$ cat src/rtl/mp_add_seq_pkg.sv
// Shared types and defaults for the multi-precision add/sub sequencer.
// Holds the FSM state encoding, default slice geometry and the word-index width helper.
package mp_add_pkg;

   typedef enum logic [1:0] {
      IDLE = 2'd0,
      RUN  = 2'd1,
      RED  = 2'd2,
      DONE = 2'd3
   } state_t;

   localparam int DEF_WIDTH  = 64;
   localparam int DEF_NWORDS = 4;

   // Never returns less than 1, so a single-word build still gets a legal index vector.
   function automatic int clog2(input int n);
      int w;
      w = 1;
      while ((1 << w) < n) w = w + 1;
      return w;
   endfunction

endpackage

$ cat src/rtl/mp_add_seq_if.sv
// Request/response bundle between the arithmetic controller (master) and mp_add_seq (slave).
// Carries the modulus p only when MOD_REDUCE_EN is defined.
interface mp_add_seq_if #(
   parameter int WIDTH  = 64,
   parameter int NWORDS = 4
);
   localparam int N = WIDTH * NWORDS;

   logic         start_valid;
   logic         start_ready;
   logic         op_sub;
   logic [N-1:0] a;
   logic [N-1:0] b;
`ifdef MOD_REDUCE_EN
   logic [N-1:0] p;
`endif
   logic         res_valid;
   logic         res_ready;
   logic [N-1:0] res;
   logic         carry_out;

   modport master (
      output start_valid, op_sub, a, b,
`ifdef MOD_REDUCE_EN
      output p,
`endif
      output res_ready,
      input  start_ready, res_valid, res, carry_out
   );

   modport slave (
      input  start_valid, op_sub, a, b,
`ifdef MOD_REDUCE_EN
      input  p,
`endif
      input  res_ready,
      output start_ready, res_valid, res, carry_out
   );

endinterface

$ cat src/rtl/mp_add_seq_slice.sv
// Single WIDTH-bit ripple adder slice shared by every word of every pass.
// Purely combinational; the caller supplies pre-inverted operands for subtraction.
module mp_add_slice
   import mp_add_pkg::*;
#(
   parameter int WIDTH = DEF_WIDTH
) (
   input  logic [WIDTH-1:0] a,
   input  logic [WIDTH-1:0] b,
   input  logic             cin,
   output logic [WIDTH-1:0] s,
   output logic             cout
);

   logic [WIDTH:0] sum;

   assign sum  = {1'b0, a} + {1'b0, b} + {{WIDTH{1'b0}}, cin};
   assign s    = sum[WIDTH-1:0];
   assign cout = sum[WIDTH];

endmodule

$ cat src/rtl/mp_add_seq.sv
// Multi-precision add/sub sequencer: one WIDTH-bit slice stepped over NWORDS words, LSW first.
// Optional modular correction pass (state RED) is built when MOD_REDUCE_EN is defined.
module mp_add_seq
   import mp_add_pkg::*;
#(
   parameter int WIDTH  = DEF_WIDTH,
   parameter int NWORDS = DEF_NWORDS
) (
   input  logic         clk,
   input  logic         rst_n,
   mp_add_seq_if.slave  bus
);

   localparam int N  = WIDTH * NWORDS;
   localparam int IW = clog2(NWORDS);
   localparam logic [IW-1:0] LAST = IW'(NWORDS - 1);

   state_t            state, state_nx;
   logic [IW-1:0]     idx;
   logic              c;
   logic              op;
   logic [N-1:0]      a_sr, b_sr, res_sr;
   logic              co_r;
   logic              accept, last_word;
   logic [WIDTH-1:0]  sl_a, sl_b, sl_s;
   logic              sl_cout;
`ifdef MOD_REDUCE_EN
   logic [N-1:0]      p_sr;
   logic              red_sel;
`endif

   // Drop the low word and insert a new word at the top (works for NWORDS == 1 too).
   function automatic logic [N-1:0] shift_in(input logic [N-1:0] v, input logic [WIDTH-1:0] w);
      return (v >> WIDTH) | (N'(w) << (N - WIDTH));
   endfunction

   assign accept    = bus.start_valid && (state == IDLE);
   assign last_word = (idx == LAST);

   always_ff @(posedge clk) begin
      if (!rst_n) state <= IDLE;
      else        state <= state_nx;
   end

   always_comb begin
      state_nx = state;
      case (state)
         IDLE: if (bus.start_valid) state_nx = RUN;
`ifdef MOD_REDUCE_EN
         RUN:  if (last_word) state_nx = RED;
         RED:  if (last_word) state_nx = DONE;
`else
         RUN:  if (last_word) state_nx = DONE;
`endif
         DONE: if (bus.res_ready) state_nx = IDLE;
         default: state_nx = IDLE;
      endcase
   end

   always_comb begin
      bus.start_ready = (state == IDLE);
      bus.res_valid   = (state == DONE);
   end

   assign bus.res       = res_sr;
   assign bus.carry_out = co_r;

   // The correction pass feeds the stored result against p (inverted for the add case, cin=1).
   always_comb begin
      sl_a = a_sr[WIDTH-1:0];
      sl_b = b_sr[WIDTH-1:0];
`ifdef MOD_REDUCE_EN
      if (state == RED) begin
         sl_a = res_sr[WIDTH-1:0];
         sl_b = p_sr[WIDTH-1:0] ^ {WIDTH{~op}};
      end
`endif
   end

   mp_add_slice #(.WIDTH(WIDTH)) u_slice (
      .a    (sl_a),
      .b    (sl_b),
      .cin  (c),
      .s    (sl_s),
      .cout (sl_cout)
   );

   // Operand shifters; during RED a_sr is reused to assemble the candidate t.
   always_ff @(posedge clk) begin
      if (accept) begin
         a_sr <= bus.a;
         b_sr <= bus.op_sub ? ~bus.b : bus.b;
`ifdef MOD_REDUCE_EN
         p_sr <= bus.p;
`endif
      end else if (state == RUN) begin
         a_sr <= a_sr >> WIDTH;
         b_sr <= b_sr >> WIDTH;
`ifdef MOD_REDUCE_EN
      end else if (state == RED) begin
         a_sr <= shift_in(a_sr, sl_s);
         p_sr <= shift_in(p_sr, p_sr[WIDTH-1:0]);
`endif
      end
   end

   always_ff @(posedge clk) begin
      if (!rst_n) begin
         idx    <= '0;
         c      <= 1'b0;
         op     <= 1'b0;
         res_sr <= '0;
         co_r   <= 1'b0;
`ifdef MOD_REDUCE_EN
         red_sel <= 1'b0;
`endif
      end else begin
         case (state)
            IDLE: begin
               if (accept) begin
                  op <= bus.op_sub;
                  c  <= bus.op_sub;
               end
            end
            RUN: begin
               res_sr <= shift_in(res_sr, sl_s);
               idx    <= last_word ? '0 : idx + 1'b1;
               c      <= sl_cout;
               if (last_word) begin
                  co_r <= sl_cout;
`ifdef MOD_REDUCE_EN
                  c       <= ~op;
                  red_sel <= op ? ~sl_cout : sl_cout;
`endif
               end
            end
`ifdef MOD_REDUCE_EN
            // res_sr rotates in place so it is intact if the correction is rejected.
            RED: begin
               idx <= last_word ? '0 : idx + 1'b1;
               c   <= sl_cout;
               if (last_word && (red_sel || (!op && sl_cout)))
                  res_sr <= shift_in(a_sr, sl_s);
               else
                  res_sr <= shift_in(res_sr, res_sr[WIDTH-1:0]);
            end
`endif
            default: ;
         endcase
      end
   end

endmodule

$ cat src/flat_wrapper.sv
// flat-port wrapper written by rule: the top's interface ports become plain ports
module mp_add_seq_flat import mp_add_pkg::*;
#(
   parameter int WIDTH  = DEF_WIDTH,
   parameter int NWORDS = DEF_NWORDS
)
  (clk, rst_n, bus_start_valid, bus_op_sub, bus_a, bus_b, bus_res_ready, bus_start_ready, bus_res_valid, bus_res, bus_carry_out);
  mp_add_seq_if #(.WIDTH(WIDTH), .NWORDS(NWORDS)) bus_i ();
  input  logic clk;
  input  logic rst_n;
  input wire logic [$bits(bus_i.start_valid)-1:0] bus_start_valid;
  input wire logic [$bits(bus_i.op_sub)-1:0] bus_op_sub;
  input wire logic [$bits(bus_i.a)-1:0] bus_a;
  input wire logic [$bits(bus_i.b)-1:0] bus_b;
  input wire logic [$bits(bus_i.res_ready)-1:0] bus_res_ready;
  output wire logic [$bits(bus_i.start_ready)-1:0] bus_start_ready;
  output wire logic [$bits(bus_i.res_valid)-1:0] bus_res_valid;
  output wire logic [$bits(bus_i.res)-1:0] bus_res;
  output wire logic [$bits(bus_i.carry_out)-1:0] bus_carry_out;
  assign bus_i.start_valid = bus_start_valid;
  assign bus_i.op_sub = bus_op_sub;
  assign bus_i.a = bus_a;
  assign bus_i.b = bus_b;
  assign bus_i.res_ready = bus_res_ready;
  assign bus_start_ready = bus_i.start_ready;
  assign bus_res_valid = bus_i.res_valid;
  assign bus_res = bus_i.res;
  assign bus_carry_out = bus_i.carry_out;
  mp_add_seq #(.WIDTH(WIDTH), .NWORDS(NWORDS)) u_core (.clk(clk), .rst_n(rst_n), .bus(bus_i));
endmodule
$ cat config.mk
export PLATFORM = ihp-sg13g2
export DESIGN_NAME = mp_add_seq_flat
export DESIGN_NICKNAME = d
export VERILOG_FILES = /design/src/rtl/mp_add_seq_pkg.sv /design/src/rtl/mp_add_seq_if.sv /design/src/rtl/mp_add_seq_slice.sv /design/src/rtl/mp_add_seq.sv /design/src/flat_wrapper.sv
export SDC_FILE = /design/constraint.sdc
export NUM_CORES = 2
export LEC_CHECK = 0
export ABC_AREA = 1
export BUFFER_PORTS_ARGS = -buffer_cell sg13g2_buf_4
export CAP_MARGIN = 5
export CORE_MARGIN = 22
export CORE_UTILIZATION = 25
export CTS_CLUSTER_DIAMETER = 80
export CTS_CLUSTER_SIZE = 4
export DETAILED_ROUTE_END_ITERATION = 8
export PLACE_DENSITY_LB_ADDON = 0.15
export SYNTH_ARGS = -nofsm -noshare
export SYNTH_HDL_FRONTEND = slang
export SYNTH_SLANG_ARGS = --single-unit
$ cat constraint.sdc
create_clock -name clk -period 3.6 [get_ports clk]
set_input_delay 0.18 -clock clk [delete_from_list [all_inputs] [get_ports clk]]
set_output_delay 0.18 -clock clk [all_outputs]
set_load 0.03 [all_outputs]
==> results_tabular.tex <==
\begin{tabular}{lr}
\hline
Metric & Value \\
\hline
\multicolumn{2}{l}{\textbf{Outcome}} \\
Result of the run & finished, violations left \\
Violations in the final reports & max-fanout violations \\
\multicolumn{2}{l}{\textbf{Logic synthesis}} \\
Cell Area, Synth & 0.06892 mm2 \\
Yosys warnings & 1 \\
Proportion of synthesized chip area in sequential cells & 55.02\% \\
Cells after synthesis & 4400 \\
Register bit count reported by yosys & 774 \\
Synthesized area per cell & 15.66 um2 \\
Number of distinct library cells after synthesis & 25 \\
\multicolumn{2}{l}{\textbf{Placement}} \\
Sum of net half-perimeters after detailed placement & 172.1 mm \\
Count of buffers from port buffering & 775 \\
Post-Place Setup Slack & 480.6 ps \\
Cell area reported after detailed placement & 0.08681 mm2 \\
Placer's final routability congestion estimate & 0.5799 \\
\multicolumn{2}{l}{\textbf{Run}} \\
Number of violations of the max-capacitance limit & 0 \\
\multicolumn{2}{l}{\textbf{Floorplanning}} \\
IO Pins & 776 \\
Die Y & 569.1 um \\
\# Taps & 0 \\
Area of the die & 0.3238 mm2 \\
Effective utilization at floorplan & 25.18\% \\
Number of standard-cell rows in the floorplan & 138 \\
Die Wd & 569.1 um \\
Core area & 0.2737 mm2 \\
\multicolumn{2}{l}{\textbf{CTS}} \\
Clock sink count & 774 \\
Later-pin clock latency in the skew report & 440 ps \\
Clock-pin slew on the worst setup and hold paths & 20 ps \\
Buffers from clock root to sink, at most & 4 \\
Number of buffers inserted during clock tree synthesis & 248 \\
Max H-tree Level & 5 \\
TritonCTS clock tree & done \\
Clock root buffer master & buf\_16 \\
Resized Gates After CTS & 0 \\
\multicolumn{2}{l}{\textbf{Power}} \\
Clock network power share & 43.8\% \\
Power dissipated by switching net loads & 6825 uW \\
Static power due to leakage & 11.29 uW \\
Largest vdd supply drop & 26070 uV \\
Share of power burned in combinational logic & 13.3\% \\
Internal power & 25290 uW \\
Power per cell area & 300.5 mW/mm2 \\
Register share of total power & 42.9\% \\
Switching part of the total power & 21.24\% \\
\multicolumn{2}{l}{\textbf{Route}} \\
Total detailed-routing wirelength & 210.1 mm \\
Post-detailed-route DRC marker count & 0 \\
Routed Metal2 length & 96.01 mm \\
DR vias/cell & 5.081 \\
Pre-Repair DR Iteration Count & 4 \\
Vias & 34.98k \\
Metal3 wire length & 112.6 mm \\
Number of design-rule violations left by the first detailed-router iteration & 1287 \\
WL per Instance & 30.51 um \\
Amount of wire on Metal4 after detailed routing & 1.411 mm \\
Number of antenna-violating nets in the routed design & 0 \\
\multicolumn{2}{l}{\textbf{Worst setup path}} \\
Most used cell along the critical path & nand2\_2 \\
Type of the setup path with the least slack & flip-flop to flip-flop \\
Cell at the slowest stage of the critical path & dfrbpq\_1 \\
Largest fanout of any net on the critical path & 4 \\
Capture point of the worst reg-to-reg path & u\_core.c\$\_SDFFE\_PN0P\_ \\
Peak per-stage delay on the critical path & 190 ps \\
Required arrival time at the worst endpoint & 3910 ps \\
Startpoint kind of the worst setup timing path & flip-flop \\
Setup crit end kind & flip-flop \\
Startpoint of the lowest-slack register-to-register path & u\_core.b\_sr[0]\$\_DFFE\_PP\_ \\
Worst R2R Path Depth & 44 \\
Worst endpoint data arrival time & 3390 ps \\
Worst R2R Setup Slack & 520 ps \\
\multicolumn{2}{l}{\textbf{STA}} \\
Hold Fails Final Rpt & 0 \\
Highest achievable clock rate & 324.7 MHz \\
Slack of the critical path & 520.2 ps \\
Endpoints failing setup & 0 \\
Clock period minus final worst setup slack & 3080 ps \\
Number of max-slew violations in the final report & 0 \\
Worst-case headroom to the max-slew limit & 79.42\% \\
Slew of the pin with the lowest slew margin & 516.1 ps \\
Sum Neg Setup Slack & 0 ps \\
Tcrit/Tclk final & 85.55\% \\
Worst-case clock skew & 22.09 ps \\
Max-fanout violation count & 1 \\
Unrepaired setup endpoints after global routing & no \\
\multicolumn{2}{l}{\textbf{Worst hold path}} \\
Worst Hold Class & input pin to flip-flop \\
Min-Delay Endpoint & u\_core.b\_sr[215]\$\_SDFFCE\_PN0P\_ \\
Cell depth of the worst hold path & 4 \\
Min-Delay Startpoint & bus\_op\_sub \\
\multicolumn{2}{l}{\textbf{Final layout}} \\
Commonest non-fill, non-tap cell in the layout & buf\_4 \\
Share of post-route cells with drive strength above 1 & 16.35\% \\
Most frequent cells in the layout & buf\_4 (777), dfrbpq\_1 (774), tiehi (774) \\
Area added between synthesis and finish & 55.12\% \\
Fillers & 17.05k \\
Final design instance area without fill & 0.1069 mm2 \\
Post-layout net count & 7380 \\
\multicolumn{2}{l}{\textbf{Global routing}} \\
GRT Resource Usage Total & 8.280\% \\
Initial antenna violation count & 8 \\
Maximum number of pins on one net before global-route repair & 17 \\
Vias in the first global route & 38.48k \\
First-pass GRT wire length & 301.4 mm \\
Grt ovf & 0 \\
\hline
\end{tabular}
## worst max-delay path: cells and delay by family (launching register included)
| kind | cells | cell delay [ps] |
|---|---|---|
| DFF | 1 | 190 |
| and+or+nand+nor | 42 | 2530 |
| AOI/OAI and AO/OA | 2 | 210 |
## worst max path at each step
stage                                   startpoint  slack [ps]                                end
final                     u_core.b_sr[0]$_DFFE_PP_         520              u_core.c$_SDFFE_PN0P_
after floorplan           u_core.b_sr[0]$_DFFE_PP_         980              u_core.c$_SDFFE_PN0P_
after CTS                    u_core.c$_SDFFE_PN0P_         460  u_core.bus.carry_out$_SDFFE_PN0P_
after global placement       u_core.c$_SDFFE_PN0P_         480              u_core.c$_SDFFE_PN0P_
after global routing         u_core.c$_SDFFE_PN0P_         140  u_core.bus.carry_out$_SDFFE_PN0P_
after detailed placement     u_core.c$_SDFFE_PN0P_         480              u_core.c$_SDFFE_PN0P_
## stage by stage
| step | total power [uW] | instances | hold WS [ps] | util, % |
|---|---|---|---|---|
| after detailed placement | 17860 | 6097 | 288.5 | 31.72 |
| after CTS | 32410 | 6882 | 55.15 | 39.06 |
| after global placement | 17840 | 6097 | 288.0 | 31.72 |
| final | 32130 | 6885 | 195.3 | 39.07 |
| after floorplan | 15980 | 5173 | 270.3 | - |
| after global routing | 33420 | 6885 | 91.52 | 39.07 |
## synth_stat cells, drive strengths merged
cell    number  area [um2]
xor2       209        3034
a22oi      129        1399
nand2      821        6231
inv        512        2787
nor2b       24       217.7
dfrbpq     774       37920
nor3         4       36.29
o21ai      727        6595
a21oi      399        3625
nor2       149        1100
xnor2       43       624.2
tiehi        1       7.258
and3         3       38.10
and2        10       90.72
a21o        66       838.3
nand2b      23       208.7
a221oi       6       87.09
nand3      210        1905
buf        290        2177
## repair_timing
action,CTS,global route
hold buffers,516,0
endpoints found under the hold margin,529,0
setup buffers,0,0
## logic make-up (layout without fill, tap and decap cells)
family	Yosys count	count (layout)	share of synthesized area, %
xor gates and xnor gates	252	252	5.307
AOI/OAI and AO/OA	1327	1327	18.20
buffers and inverters	802	2511	7.203
DFF	774	774	55.02
and+or+nand+nor	1244	1244	14.26
other	1	777	0.01053
## per-layer routing
layer | vias up | GRT usage (%) | share of wire, %
Metal1 | 19260 | - | -
Metal4 | 8 | 0 | 0.67
Metal5 | - | 0 | 0.025
Metal2 | 15480 | 16.80 | 46
Metal3 | 230 | 16.26 | 54
## cell type report
cell class / count / area (um2) / area share (%)
Sequential cell: 774 / 37920 / 35.47
Multi-Input combinational cell: 2823 / 26030 / 24.35
Timing Repair Buffer: 1730 / 22880 / 21.40
Clock buffer: 255 / 11570 / 10.82
Tie cell: 774 / 5617 / 5.254
Inverter: 512 / 2787 / 2.607
Clock inverter: 14 / 90.72 / 0.08485
Antenna cell: 3 / 16.33 / 0.01527
## state kept, by name, indices dropped and copies added, names as in the netlist
| signal | flops |
|---|---|
| u_core.a_sr | 256 |
| u_core.b_sr | 256 |
| u_core.bus.res | 256 |
| u_core.idx | 2 |
| u_core.state | 2 |
| u_core.bus.carry_out | 1 |
| u_core.c | 1 |
## power groups by stage
stage	clock (uW)	sequential [uW]	combinational, uW
floorplan	0	13800	2170
global placement	0	13900	3920
detailed placement	0	13900	3930
CTS	14200	13900	4330
global route	14700	14000	4800
finish	14100	13800	4260
No activity file was read; power rests on OpenSTA's default activity.
